[src/rtl/bus_arbiter.sv]
// Round-robin arbiter for four bus masters with active-low request/grant.
// The owner keeps the bus while it requests; on release the bus is handed
// straight to the next requester at the same edge. An optional hold-time
// watchdog revokes the grant from a master that owns the bus too long.
//
// Handshake: a master asks for the bus by holding MReq_[i] low and owns it
// for every cycle in which MGrnt_[i] is low; it gives the bus up by driving
// MReq_[i] high, and its grant goes high at the next rising edge.
module bus_arbiter #(
  parameter int unsigned HOLD_MAX = 16
) (
  input  logic       clk,
  input  logic       reset_,
  input  logic [3:0] MReq_,
  output logic [3:0] MGrnt_,
  output logic [1:0] Owner,
  output logic       Busy,
  output logic       Timeout,
  output logic [1:0] TimeoutId
);

  typedef enum logic {
    IDLE  = 1'b0,
    OWNED = 1'b1
  } state_t;

  // Watchdog fires when the hold counter reaches HOLD_MAX-1 (owner has had
  // the bus for HOLD_MAX cycles). HOLD_MAX of zero turns the watchdog off.
  localparam bit       WD_EN     = (HOLD_MAX != 0);
  localparam logic [7:0] HOLD_LAST = WD_EN ? 8'(HOLD_MAX - 1) : 8'd0;

  state_t     state_q, state_nxt;
  logic [3:0] grant_q, grant_nxt;
  logic [1:0] owner_q, owner_nxt;
  logic [1:0] last_q, last_nxt;
  logic [7:0] hold_q, hold_nxt;
  logic       timeout_q, timeout_nxt;
  logic [1:0] tid_q, tid_nxt;
  logic [2:0] pick;

  // Round-robin search: first requesting master after start_after, wrapping
  // upward; start_after itself is checked last. Returns {found, index}.
  function automatic logic [2:0] rr_pick(input logic [3:0] req_n,
                                         input logic [1:0] start_after);
    logic [2:0] r;
    logic [1:0] idx;
    r = 3'b000;
    for (int k = 4; k >= 1; k--) begin
      idx = start_after + 2'(k);
      if (!req_n[idx]) r = {1'b1, idx};
    end
    return r;
  endfunction

  // State and output registers, synchronous active-low reset.
  always_ff @(posedge clk) begin
    if (!reset_) begin
      state_q   <= IDLE;
      grant_q   <= 4'b1111;
      owner_q   <= 2'd0;
      last_q    <= 2'd3;
      hold_q    <= 8'd0;
      timeout_q <= 1'b0;
      tid_q     <= 2'd0;
    end else begin
      state_q   <= state_nxt;
      grant_q   <= grant_nxt;
      owner_q   <= owner_nxt;
      last_q    <= last_nxt;
      hold_q    <= hold_nxt;
      timeout_q <= timeout_nxt;
      tid_q     <= tid_nxt;
    end
  end

  // Next-state logic: grant from idle, hand over on release, watchdog revoke.
  always_comb begin
    state_nxt   = state_q;
    grant_nxt   = grant_q;
    owner_nxt   = owner_q;
    last_nxt    = last_q;
    hold_nxt    = hold_q;
    timeout_nxt = 1'b0;
    tid_nxt     = tid_q;
    pick        = 3'b000;
    case (state_q)
      IDLE: begin
        pick = rr_pick(MReq_, last_q);
        if (pick[2]) begin
          grant_nxt = ~(4'b0001 << pick[1:0]);
          owner_nxt = pick[1:0];
          hold_nxt  = 8'd0;
          state_nxt = OWNED;
        end
      end
      OWNED: begin
        if (MReq_[owner_q]) begin
          // Owner released: its own request is high, so the search naturally
          // skips it and lands on the next requester if there is one.
          last_nxt = owner_q;
          pick     = rr_pick(MReq_, owner_q);
          if (pick[2]) begin
            grant_nxt = ~(4'b0001 << pick[1:0]);
            owner_nxt = pick[1:0];
            hold_nxt  = 8'd0;
          end else begin
            grant_nxt = 4'b1111;
            state_nxt = IDLE;
          end
        end else if (WD_EN && (hold_q == HOLD_LAST)) begin
          // Revoke; recording the owner as last gives it lowest priority.
          grant_nxt   = 4'b1111;
          timeout_nxt = 1'b1;
          tid_nxt     = owner_q;
          last_nxt    = owner_q;
          state_nxt   = IDLE;
        end else if (hold_q != 8'hFF) begin
          hold_nxt = hold_q + 8'd1;
        end
      end
      default: begin
        state_nxt = IDLE;
        grant_nxt = 4'b1111;
      end
    endcase
  end

  assign MGrnt_    = grant_q;
  assign Owner     = owner_q;
  assign Busy      = (state_q == OWNED);
  assign Timeout   = timeout_q;
  assign TimeoutId = tid_q;

endmodule

[config.mk]
export PLATFORM = ihp-sg13g2
export DESIGN_NAME = bus_arbiter
export DESIGN_NICKNAME = d
export VERILOG_FILES = /design/src/rtl/bus_arbiter.sv
export SDC_FILE = /design/constraint.sdc
export NUM_CORES = 1
export LEC_CHECK = 0
export BUFFER_PORTS_ARGS = -buffer_cell sg13g2_buf_2
export CORE_AREA = 22 22 98 101
export CTS_CLUSTER_SIZE = 4
export DETAILED_ROUTE_END_ITERATION = 16
export DIE_AREA = 0 0 120 123
export MAX_ROUTING_LAYER = Metal4
export PLACE_DENSITY = 0.67
export SYNTH_ARGS = -nofsm -noshare
export SYNTH_HDL_FRONTEND = slang
export SYNTH_SLANG_ARGS = --single-unit
[constraint.sdc]
create_clock -name clk -period 1.72 [get_ports clk]
set_input_delay 0.172 -clock clk [delete_from_list [all_inputs] [get_ports clk]]
set_output_delay 0.172 -clock clk [all_outputs]
set_load 0.1 [all_outputs]
Yosys cells after proc, flatten, opt, wreduce, memory -nomap -nowiden
Cells that the tools add are included.
{"block": "word_totals", "regBits": 20, "out_inout_bits": 10}
{"block": "op_classes", "add_sub_neg": 7, "order_cmp": 8, "eq_ne": 9, "shift": 2, "n_mux": 49, "bitwise_logic": 5, "reduce_logical": 7}
{"op": "$mux W8", "n": 5}
{"op": "$mux W3", "n": 10}
{"op": "$lt A2 B3 Y1 const B", "n": 8}
{"op": "$bmux W1 S2", "n": 8}
{"op": "$mux W4", "n": 4}
{"op": "$pmux W8 S2", "n": 1}
{"op": "$mux W1", "n": 13}
{"op": "$mux W2", "n": 5}
{"op": "$add A2 B2 Y2 const B", "n": 4}
{"op": "$add A8 B1 Y8 const B", "n": 1}
{"op": "$eq A8 B4 Y1 const B", "n": 1}
{"op": "$ne A8 B8 Y1 const B", "n": 1}
{"op": "$not A4 Y4", "n": 2}
{"op": "$pmux W4 S2", "n": 1}
{"op": "$shl A1 B2 Y4 const A", "n": 2}
{"op": "$ne A2 B1 Y1 const B", "n": 3}
{"op": "$ne A3 B1 Y1 const B", "n": 2}
{"op": "$reduce_and A3 Y1", "n": 2}
{"op": "$add A2 B1 Y2 const B", "n": 2}
{"op": "$pmux W2 S2", "n": 1}
{"op": "$reduce_and A2 Y1", "n": 2}
{"op": "$reduce_and A4 Y1", "n": 1}
{"op": "$ne A3 B2 Y1 const B", "n": 1}
{"op": "$ne A3 B3 Y1 const B", "n": 1}
{"op": "4 further kinds", "n": 6}

Depth between registers and ports, before layout
Gate-level depths: netlist (run 1).
{"block": "depth", "depth_word": 13, "mapped_depth": 8, "ltp_nobuf": 6}

Least setup slack after synthesis (run 1)
No wires, ideal clock.
{"block": "synth_timing", "path_kind": "flip-flop to flip-flop", "from": "register owner_q[0] (netlist: Owner[0])", "to": "register hold_q[3]", "setup_time_ns": 0.127, "t_arrival_ns": 1.453, "t_required_ns": 1.593, "slack_ns": 0.140, "path_stages_with_launch": 7, "path_buffers": 0, "period_less_slack_ns": 1.580, "path_cell_list": "dfrbpq_1 -> mux4_1 -> nand2b_1 -> nor2_2 -> nand2_1 -> or4_1 -> o21ai_1"}
{"block": "synth_via", "elab_chain_cells": 10, "word_cells_on_any_way": 22, "cone_classes": "add/sub (3); eq/ne (3); mux (15); reduce/logical (1)"}
{"element": "from (decl)", "line_no": "34", "text": "logic [1:0] owner_q, owner_nxt;"}
{"element": "from (signal assigned)", "line_no": "68", "text": "owner_q <= owner_nxt;"}
{"element": "$add A2 B2 Y2", "line_no": "49", "text": "idx = start_after + 2'(k);"}
{"element": "$bmux W1 S2", "line_no": "50", "text": "if (!req_n[idx]) r = {1'b1, idx};"}
{"element": "$mux W1 (not written as such)", "line_no": "50"}
{"element": "$mux W3 (3 in a row)", "line_no": "50"}
{"element": "$mux W3", "line_no": "97", "text": "if (MReq_[owner_q]) begin"}
{"element": "$mux W3", "line_no": "86", "text": "case (state_q)"}
{"element": "$ne A3 B2 Y1 (no line)"}
{"element": "$reduce_and A4 Y1 (no line)"}
{"element": "to (signal assigned)", "line_no": "70", "text": "hold_q <= hold_nxt;"}
{"element": "to (decl)", "line_no": "36", "text": "logic [7:0] hold_q, hold_nxt;"}
Parallel ways exist; a longest one is shown, timed or not. The select of a mux whose other input is x is not followed.
A chain may end at the register's enable or synchronous reset.

Worst setup path in the final report (run 1)
{"block": "layout_timing", "from": "register owner_q[1] (netlist: Owner[1])", "to": "register hold_q[1]"}
The elaborated chain is that of the path after synthesis.

==> metrics.cfg, run 1 <==
[placed_design]
placed_area_um2 = 2680
io_buffers = 15
hpwlAfterDp_um = 3460
dp_cells = 204
place_congestion = 0.596

[clocking]
ctsResizeCount = 0
htree_levels = 2
cts_setup_buffers = 0
postCtsHoldBufs = 0
clk_pin_slew_worst_paths_ps = 40
clock_path_buffers = 2
root_buffer = buf_4
clock-sinks = 20
cts_tree = built
clock_latency_ps = 190
cts_buffers = 5

[die]
ios = 16
fp-row-count = 20
die_x_um = 120
initial_utilization_pct = 43.8
die_h_um = 123
core_um2 = 5730
design.die.area_um2 = 14800
taps = 0

[detailed_routing]
metal2Wirelength_um = 2230
wl_per_cell_um = 20.9
wl_metal4_um = 114
dr.pass1.iters = 4
vias = 1249
post-route-drc-count = 0
wirelength_um = 4370
routed-wl-metal3_um = 2030
postRouteAntennaNets = 0
via_per_inst = 5.98
drtIter0Drc = 74

[synthesis]
synth-seq-cells = 20
yosysMostFrequentCell = dfrbpq_1
synth_top_area_cell = dfrbpq_1
synth_area_um2 = 2510
netlist_top_cells_area = dfrbpq_1 39%, o21ai_1 6.9%, nor2_1 4.3%
synth_top_area_share_pct = 39.0
ys_dominant_reg_cell = dfrbpq_1
synth_commonest_cells = 20 x dfrbpq_1, 19 x o21ai_1, 15 x nor2_1
avgSynthCellArea_um2 = 14.8
yosysWarnings = 1
synth.distinct_cells = 31
ys_seq_area_share_pct = 39.0
synthCells = 169

[layout]
num-fill-cells = 361
diodes = 0
fin_nets = 217
fin_area_um2 = 2750
multi_input_area_um2 = 1290
syn_to_final_growth_pct = 9.69
drive_above_1_share_pct = 11.5
post-route-util_pct = 48.0
regArea_um2 = 980
instances_no_fill = 209

[critical_path]
critPathCaptureType = flip-flop
critPathMaxFanout = 6
cp.required_ps = 1770
cp-endpoint = hold_q[1]
startpoint = Owner[1]
startpoint_type = flip-flop
cpMaxStageDelayCell = o21ai_1
critPathKind = reg -> reg
critPathMaxStageDelay_ps = 270
r2r-end = hold_q[1]
regToRegSetupSlack_ps = 260
cpMostUsedCell = o21ai_1
crit_chain = buf_1 > and2_2 > a221oi_1 > o21ai_1 > o21ai_1 > o21ai_1 > o21ai_1
critPathArrivalTime_ps = 1520
reg2reg_depth = 7
reg2reg_from = Owner[1]

[grt]
track_usage_pct = 5.91
grt_start_max_net_pins = 9
grt_pass1_wl_um = 7340
overflow = 0
grt_pass1_vias = 1300
antenna_found_initial = 0

[min_path]
hp-start = reset_
hp-class = in -> reg

[power]
ir_drop_mv = 3.67
power.leakage_nw = 194
p_sw_w = 0.000331
seqPwrFrac_pct = 56.7
internal_power_w = 0.000873
switching_share_pct = 27.5
p_clk_share_pct = 17.1
p_comb_share_pct = 26.2
powerDensity_nw_per_um2 = 438

[timing]
final.min_clock_period_ps = 1460
setup_tns_ps = 0
rsz0062_at_grt = no
min_period_over_period_pct = 85.0
worst_pin_slew_ps = 282
worst_clock_skew_ps = 4.55
maxSlewViolCount = 0
finalHoldViolations = 0
setup_viol = 0
fmax_ghz = 0.684
fanout_violations = 0
slew_headroom_pct = 88.8

[outcome]
status = finished clean

[run]
cap_violations = 0

==> worst max-delay path: cells and delay by family, from the launching register on <==
family          cells  cell delay (ps)
compound gates      5              860
simple gates        1              120
flops               1              210
buf+inv             1              140
==> cell families after synthesis <==
kind of cell,synth area share [%]
simple gates,29.6
compound gates,17.3
flops,39.0
buf+inv,9.26
mux,4.41
other cells,0.289
==> worst min path at each step <==
| stage | endpoint | slack (ps) | cells after the start |
|---|---|---|---|
| floorplan | hold_q[3] | 280 | 2 |
| global placement | hold_q[3] | 300 | 2 |
| detailed placement | hold_q[3] | 300 | 2 |
| CTS | MGrnt_[1] | 210 | 3 |
| global route | MGrnt_[1] | 220 | 3 |
| finish | MGrnt_[1] | 210 | 3 |
==> per-stage QoR <==
| step | hold slack, ps | power (W) | setup WS, ps |
|---|---|---|---|
| 2_1_floorplan | 279 | 0.000950 | 140 |
| 4_1_cts | 205 | 0.00121 | 261 |
| 3_3_place_gp | 301 | 0.000998 | 307 |
| 3_5_place_dp | 305 | 0.00100 | 260 |
| 6_report | 212 | 0.00120 | 258 |
| 5_1_grt | 216 | 0.00126 | 77.9 |
==> sequential cells by signal (all words and copies together), names as in the netlist <==
name	flops
Owner	2
MGrnt_	4
Busy	1
hold_q	8
last_q	2
Timeout	1
TimeoutId	2
==> final cells by class <==
class,count,share of cell area (%)
clock buffers,5,2.64
inverters,10,1.98
multi-input cells,129,46.9
flip-flops and latches,20,35.6
tie cells,20,5.27
repair buffers,25,7.65
==> power groups by stage <==
stage	clock [W]	combinational [W]	sequential, W
6_report	0.000206	0.000315	0.000683
5_1_grt	0.000232	0.000342	0.000686
4_1_cts	0.000215	0.000312	0.000683
3_5_place_dp	0	0.000311	0.000691
3_3_place_gp	0	0.000310	0.000689
2_1_floorplan	0	0.000185	0.000765
==> layer usage <==
metal | vias up | part of all wire, % | global-route usage (%)
Metal4 | 0 | 2.6 | 0
Metal5 | - | 0 | -
Metal1 | 668 | - | -
Metal2 | 557 | 51 | 10.3
Metal3 | 24 | 46 | 7.10
==> layout by cell type, fill, tap and decap left out, types with 6 or more instances in the layout <==
| cell type | count |
|---|---|
| dfrbpq_1 | 20 |
| a21oi_1 | 8 |
| tiehi | 20 |
| nand2b_1 | 9 |
| buf_2 | 16 |
| buf_1 | 9 |
| and2_1 | 11 |
| a221oi_1 | 6 |
| nand2_1 | 13 |
| inv_1 | 10 |
| a22oi_1 | 6 |
| nand3_1 | 7 |
| nor2_1 | 15 |
| nor3_1 | 6 |
| o21ai_1 | 19 |
(Power assumes the default switching activity.)
==> inputs of run 2 (changes only) <==
--- a/config.mk
+++ b/config.mk
@@ -11,7 +11,7 @@
 export DETAILED_ROUTE_END_ITERATION = 16
 export DIE_AREA = 0 0 120 123
 export MAX_ROUTING_LAYER = Metal4
-export PLACE_DENSITY = 0.67
+export PLACE_DENSITY = 0.7
 export SYNTH_ARGS = -nofsm -noshare
 export SYNTH_HDL_FRONTEND = slang
 export SYNTH_SLANG_ARGS = --single-unit
==> constraint.sdc (replaced) <==
create_clock -name clk -period 1.2 [get_ports clk]
set_input_delay 0.12 -clock clk [delete_from_list [all_inputs] [get_ports clk]]
set_output_delay 0.12 -clock clk [all_outputs]
set_load 0.1 [all_outputs]
==> run 2 against run 1 <==
  * Largest cell class unchanged
  * Clock skew about the same
  * Global-route usage is 0.57 points higher
  * Clock power grew 67%
  * The flow now finishes with violations (setup timing)
  * Power up 56%
  * Critical path type unchanged
  * Worst hold slack lost 120 ps
  * Sequential power up 43%
  * Non-clock buffer count increased by 46
==> metrics.cfg, run 2 (synthesis results as in run 1) <==
[die]
ios = 16  ; unchanged
core_um2 = 5730  ; unchanged
design.die.area_um2 = 14800  ; unchanged
die_h_um = 123  ; unchanged
taps = 0  ; unchanged
initial_utilization_pct = 43.8  ; unchanged
die_x_um = 120  ; unchanged
fp-row-count = 20  ; unchanged

[min_path]
hp-class = in -> reg
holdPathStages = 2  ; -1
hp-start = reset_
holdPathEnd = last_q[0]

[detailed_routing]
dr.pass1.iters = 4  ; unchanged
wirelength_um = 4870  ; +11%
metal2Wirelength_um = 2510  ; +13%
via_per_inst = 5.59  ; -6.5%
vias = 1441  ; +15%
wl_metal4_um = 252  ; +120%
postRouteAntennaNets = 0  ; unchanged
top_layer = Metal4
routed-wl-metal3_um = 2110  ; +3.6%
wl_per_cell_um = 18.9  ; -9.7%
post-route-drc-count = 0  ; unchanged
drtIter0Drc = 68  ; -8.1%

[grt]
grt_pass1_wl_um = 7840  ; +6.8%
overflow = 0  ; unchanged
grt_pass1_vias = 1428  ; +9.8%
antenna_found_initial = 0  ; unchanged
track_usage_pct = 6.48  ; +0.57 points
grt_start_max_net_pins = 9  ; unchanged

[clocking]
clock-sinks = 20  ; unchanged
htree_levels = 2  ; unchanged
root_buffer = buf_4
clock_latency_ps = 190  ; about the same
cts_buffers = 5  ; unchanged
clock_path_buffers = 2  ; unchanged
clk_pin_slew_worst_paths_ps = 40  ; about the same
postCtsHoldBufs = 0  ; unchanged
cts_tree = built

[critical_path]
critPathMaxFanout = 6  ; unchanged
reg2reg_from = Owner[1]
critPathCaptureType = flip-flop
startpoint = Owner[1]
cpMostUsedCell = o21ai_1
critPathArrivalTime_ps = 1320  ; -200 ps
crit_family = compound AO/OA/AOI/OAI gates
regToRegSetupSlack_ps = -70  ; -330 ps
critPathKind = reg -> reg
cpMaxStageDelayCell = dfrbpq_2
crit_chain = and2_2 > a221oi_1 > o21ai_1 > o21ai_1 > o21ai_1 > o21ai_1
cp_num_buf_inv = 0  ; -1
critPathMaxStageDelay_ps = 200  ; -70 ps
startpoint_type = flip-flop
reg2reg_depth = 6  ; -1
cp.required_ps = 1250  ; -520 ps
r2r-end = hold_q[2]

[power]
p_clk_share_pct = 18.3  ; +1.2 points
power.leakage_nw = 170  ; -12%
seqPwrFrac_pct = 51.9  ; -4.8 points
ir_drop_mv = 10.0  ; +170%
power.total_w = 0.00188  ; +56%
switching_share_pct = 28.2  ; +0.66 points
powerDensity_nw_per_um2 = 587  ; +34%
internal_power_w = 0.00135  ; +55%
p_sw_w = 0.000530  ; +60%
p_comb_share_pct = 29.8  ; +3.6 points

[outcome]
status = complete, but fails checks
violations = setup timing

[layout]
regArea_um2 = 985  ; +0.56%
largest_reg_flops = 8  ; unchanged
diodes = 0  ; unchanged
layout_common_cells = 51 x buf_1, 20 x tiehi, 20 x buf_2
num-fill-cells = 346  ; -4.2%
syn_to_final_growth_pct = 27.8
multi_input_area_um2 = 1340  ; +3.5%
largest-register = hold_q
layout_commonest_cell = buf_1
drive_above_1_share_pct = 17.8  ; +6.3 points
instances_no_fill = 258  ; +23%
fin_nets = 263  ; +21%
post-route-util_pct = 55.9  ; +7.9 points

[timing]
setup_viol = 8  ; +8
worst_slack_ps = -69.7  ; -328 ps
maxSlewViolCount = 0  ; unchanged
worst_clock_skew_ps = 4.15  ; -0.401 ps
final.min_clock_period_ps = 1270  ; -192 ps
min_period_over_period_pct = 106  ; +21 points
setup_tns_ps = -267  ; -267 ps
finalHoldViolations = 0  ; unchanged
fanout_violations = 0  ; unchanged
worst_pin_slew_ps = 243  ; -38.3 ps
rsz0062_at_grt = yes
slew_headroom_pct = 90.3  ; +1.5 points
fmax_ghz = 0.788  ; +15%

[placed_design]
io_buffers = 15  ; unchanged
dp_cells = 238  ; +17%
place_congestion = 0.602  ; +0.94%
hpwlAfterDp_um = 3660  ; +5.8%

[run]
cap_violations = 0  ; unchanged

[run 2: changes by cell type in the layout (fill, tap and decap cells not counted), moves of 3 or more]
cell and delta:
buf_2 +4, dfrbpq_1 -3, buf_1 +42, dfrbpq_2 +3
[run 2: worst max-delay path by stage]
stage / end / slack [ps] / cells past startpoint
3_5_place_dp: MGrnt_[0] / -50 / 8
3_3_place_gp: hold_q[2] / -40 / 8
2_1_floorplan: hold_q[3] / -170 / 6
4_1_cts: hold_q[2] / -4 / 6
5_1_grt: hold_q[2] / -170 / 6
6_report: hold_q[2] / -70 / 6
[run 2: power by group through the flow]
stage | clock, W | sequential (W) | combinational, W
floorplan | 0 | 0.00110 | 0.000271
global placement | 0 | 0.000988 | 0.000496
detailed placement | 0 | 0.000989 | 0.000500
CTS | 0.000354 | 0.000977 | 0.000517
global route | 0.000374 | 0.000981 | 0.000607
finish | 0.000345 | 0.000978 | 0.000560
[run 2: cell type report]
type	count	share of cell area [%]
multi-input combinational	129	41.6
timing repair buffer	71	18.4
clock buffer	8	2.94
sequential	20	30.7
inverter	10	1.75
tie	20	4.52
[run 2: through the flow]
stage	cell area, um^2	hold WS (ps)	setup slack [ps]
after detailed placement	2940	298	-52.5
after global routing	3210	93.7	-169
after CTS	3100	90.7	-4.13
final	3210	96.0	-69.7
after floorplan	2670	279	-170
after global placement	2940	298	-40.1
[run 2: metal layers]
layer   up-vias  global-route usage [%]
Metal1      770                       -
Metal2      624                    11.9
Metal3       47                    7.29
Metal4        0                       0
Metal5        -                       -
[run 2: timing repair]
action / CTS / global route
endpoints found under the setup margin: 6 / 19
gates resized for setup: 1 / 18
setup buffers: 9 / 5
pin swaps: 8 / 19
==> inputs of run 3 (changes only) <==
==> config.mk (replaced) <==
export PLATFORM = ihp-sg13g2
export DESIGN_NAME = bus_arbiter
export DESIGN_NICKNAME = d
export VERILOG_FILES = /design/src/rtl/bus_arbiter.sv
export SDC_FILE = /design/constraint.sdc
export NUM_CORES = 1
export LEC_CHECK = 0
export ABC_AREA = 1
export BUFFER_PORTS_ARGS = -buffer_cell sg13g2_buf_2
export CORE_AREA = 22 22 101 104
export CTS_CLUSTER_SIZE = 4
export DETAILED_ROUTE_END_ITERATION = 16
export DIE_AREA = 0 0 123 126
export MAX_ROUTING_LAYER = Metal4
export PLACE_DENSITY = 0.68
export SYNTH_ARGS = -nofsm -noshare
export SYNTH_HDL_FRONTEND = slang
export SYNTH_SLANG_ARGS = --single-unit
==> run 3 against run 2 <==
  * The run still ends with setup timing unresolved
  * Critical path depth rose by 4
  * Final cell count rose by 23%
  * Power rose by 82%
  * Die area rose by 5.0%
  * Flip-flop and latch count did not move
  * Register-to-register slack improved by 20 ps
  * Via count rose by 9.9%
  * Maximum frequency rose by 1.9%
  * Clock skew rose by 6.7 ps
  * Sequential share of layout area fell by 3.0 points
  * Worst hold slack improved by 14 ps
  * Largest power group is now combinational cells
==> metrics.cfg, run 3 <==
[layout]
largest_reg_flops = 8  ; unchanged
syn_to_final_growth_pct = 32.8
diodes = 0  ; unchanged
multi_input_area_um2 = 1620  ; +21%
num-fill-cells = 402  ; +16%
fin_nets = 323  ; +23%
drive_above_1_share_pct = 25.8  ; +8.0 points
layout_commonest_cell = nand2_1
largest-register = hold_q
layout_common_cells = 60 x nand2_1, 42 x buf_1, 23 x nand2_2, 23 x buf_2, 22 x a21oi_1
regArea_um2 = 985  ; unchanged

[synthesis]
ys_seq_area_share_pct = 36.6  ; -2.4 points
avgSynthCellArea_um2 = 11.6  ; -22%
synth.distinct_cells = 22  ; -29%
synth-seq-cells = 20  ; unchanged
synthCells = 230  ; +36%
synth_compound_area_share_pct = 12.6  ; -4.8 points
yosysWarnings = 1  ; unchanged
yosysMostFrequentCell = nand2_1
synth_commonest_cells = 77 x nand2_1, 25 x a21oi_1, 25 x inv_1
synth_area_um2 = 2670  ; +6.6%
synth_comb_area_leader = simple AND/OR/NAND/NOR gates
synthXorXnorAreaFrac_pct = 2.71  ; +2.7 points
netlist_top_cells_area = dfrbpq_1 37%, nand2_1 21%, a21oi_1 8.5%
synth_mux_area_share_pct = 0  ; -4.4 points
synth-simple-area-share_pct = 40.4  ; +11 points
synth_top_area_share_pct = 36.6  ; -2.4 points
ys_dominant_reg_cell = dfrbpq_1
synth_top_area_cell = dfrbpq_1

[timing]
worst_clock_skew_ps = 10.9  ; +6.71 ps
finalHoldViolations = 0  ; unchanged
worst_slack_ps = -46.3  ; +23.4 ps
slew_headroom_pct = 89.6  ; -0.69 points
fmax_ghz = 0.802  ; +1.9%
setup_viol = 8  ; unchanged
min_period_over_period_pct = 104  ; -2.0 points
final.min_clock_period_ps = 1250  ; -23.4 ps
worst_pin_slew_ps = 261  ; +17.4 ps
fanout_violations = 0  ; unchanged
rsz0062_at_grt = yes
maxSlewViolCount = 0  ; unchanged
setup_tns_ps = -117  ; +150 ps

[clocking]
htree_levels = 2  ; unchanged
root_buffer = buf_4
clk_pin_slew_worst_paths_ps = 50  ; about the same
clock_latency_ps = 200  ; about the same
clock_path_buffers = 2  ; unchanged
clock-sinks = 20  ; unchanged
cts_buffers = 5  ; unchanged
cts_tree = built

[die]
core_um2 = 6250  ; +9.0%
fp-row-count = 21  ; +5.0%
die_h_um = 126  ; +2.4%
die_x_um = 123  ; +2.5%
ios = 16  ; unchanged
initial_utilization_pct = 42.8  ; -0.97 points
design.die.area_um2 = 15500  ; +5.0%
taps = 0  ; unchanged

[detailed_routing]
wl_per_cell_um = 16.2  ; -14%
drtIter0Drc = 99  ; +46%
post-route-drc-count = 0  ; unchanged
vias = 1583  ; +9.9%
top_layer = Metal4
routed-wl-metal3_um = 1960  ; -6.9%
postRouteAntennaNets = 0  ; unchanged
metal2Wirelength_um = 3040  ; +21%
wl_metal4_um = 154  ; -39%
dr.pass1.iters = 4  ; unchanged
wirelength_um = 5160  ; +5.9%
via_per_inst = 4.98  ; -11%

[grt]
antenna_found_initial = 0  ; unchanged
grt_pass1_wl_um = 8840  ; +13%
grt_pass1_vias = 1583  ; +11%
track_usage_pct = 6.91  ; +0.43 points
overflow = 0  ; unchanged
grt_start_max_net_pins = 9  ; unchanged

[critical_path]
critPathCaptureType = flip-flop
critPathKind = reg -> reg
startpoint_type = flip-flop
cp.required_ps = 1280  ; +30 ps
critPathArrivalTime_ps = 1320  ; about the same
critPathMaxFanout = 3  ; -3

[power]
ir_drop_mv = 7.29  ; -27%
power.total_w = 0.00343  ; +82%
powerDensity_nw_per_um2 = 966  ; +65%
power.leakage_nw = 176  ; +3.7%

[outcome]
violations = setup timing
status = complete, but fails checks

[placed_design]
hpwlAfterDp_um = 4020  ; +10%
place_congestion = 0.569  ; -5.6%
preCtsSetupSlack_ps = -48.5  ; +3.99 ps
io_buffers = 15  ; unchanged

[min_path]
hp-class = in -> reg

[run]
cap_violations = 0  ; unchanged

[run 3: changes by cell type after synthesis, sizes merged, moves of 5 or more]
| cell | delta |
|---|---|
| nand3 | +6 |
| o21ai | -7 |
| and2 | -11 |
| buf | -5 |
| a22oi | -6 |
| nand2 | +70 |
| inv | +17 |
| a221oi | -6 |
| a21oi | +17 |
| nor2 | +8 |
[run 3: final timing paths]
path | to | cells after the start | slack, ps | startpoint
setup / recovery | Owner[1] | 10 | -50 | last_q[0]
hold / removal | TimeoutId[0] | 3 | 110 | reset_
setup reg to reg | Owner[1] | 10 | -50 | last_q[0]
hold reg to reg | hold_q[7] | 2 | 320 | hold_q[7]
[run 3: critical path: stages, from the launching register on]
cell and delay [ps]:
dfrbpq_2 210, buf_8 80, xor2_1 130, buf_2 110
nor2_2 50, o21ai_1 110, nand3_1 160, nand2_2 90
buf_2 90, nor2_2 40, nor3_2 60
[run 3: metal layers]
| metal | vias to the layer above | track usage [%] |
|---|---|---|
| Metal1 | 895 | - |
| Metal2 | 658 | 14.0 |
| Metal3 | 30 | 6.77 |
| Metal4 | 0 | 0 |
| Metal5 | - | - |
[run 3: final cells by class]
class / count / share of cell area, %
Timing Repair Buffer: 65 / 15.6
Multi-Input combinational cell: 178 / 45.5
Sequential cell: 20 / 27.7
Clock buffer: 8 / 2.66
Inverter: 27 / 4.44
Tie cell: 20 / 4.09
[run 3: report_power, final]
part | internal [W] | switching [W]
combinational | 0.000731 | 0.00121
sequential | 0.00106 | 0.0000758
clock | 0.000182 | 0.000173
total | 0.00197 | 0.00146
[run 3: kinds of logic (layout without fill, tap and decap cells)]
logic type,after synthesis,after routing
AOI/OAI and AO/OA,37,37
xor gates and xnor gates,5,5
other,1,20
buffers and inverters,31,100
DFF,20,20
and+or+nand+nor,136,136
[run 3: timing repair]
action                                  CTS  global route
hold buffers                              0             0
pin swaps                                10             7
resized for setup                        14            27
setup buffers                             5             5
endpoints found under the setup margin   15            17
[run 3: metrics by stage]
step / hold slack (ps) / area [um^2] / util (%) / std cells
2_1_floorplan: 206 / 2840 / - / 249
3_3_place_gp: 304 / 3220 / 51.5 / 300
3_5_place_dp: 309 / 3220 / 51.5 / 300
4_1_cts: 105 / 3420 / 54.8 / 313
5_1_grt: 108 / 3550 / 56.9 / 318
6_report: 110 / 3550 / 56.9 / 318
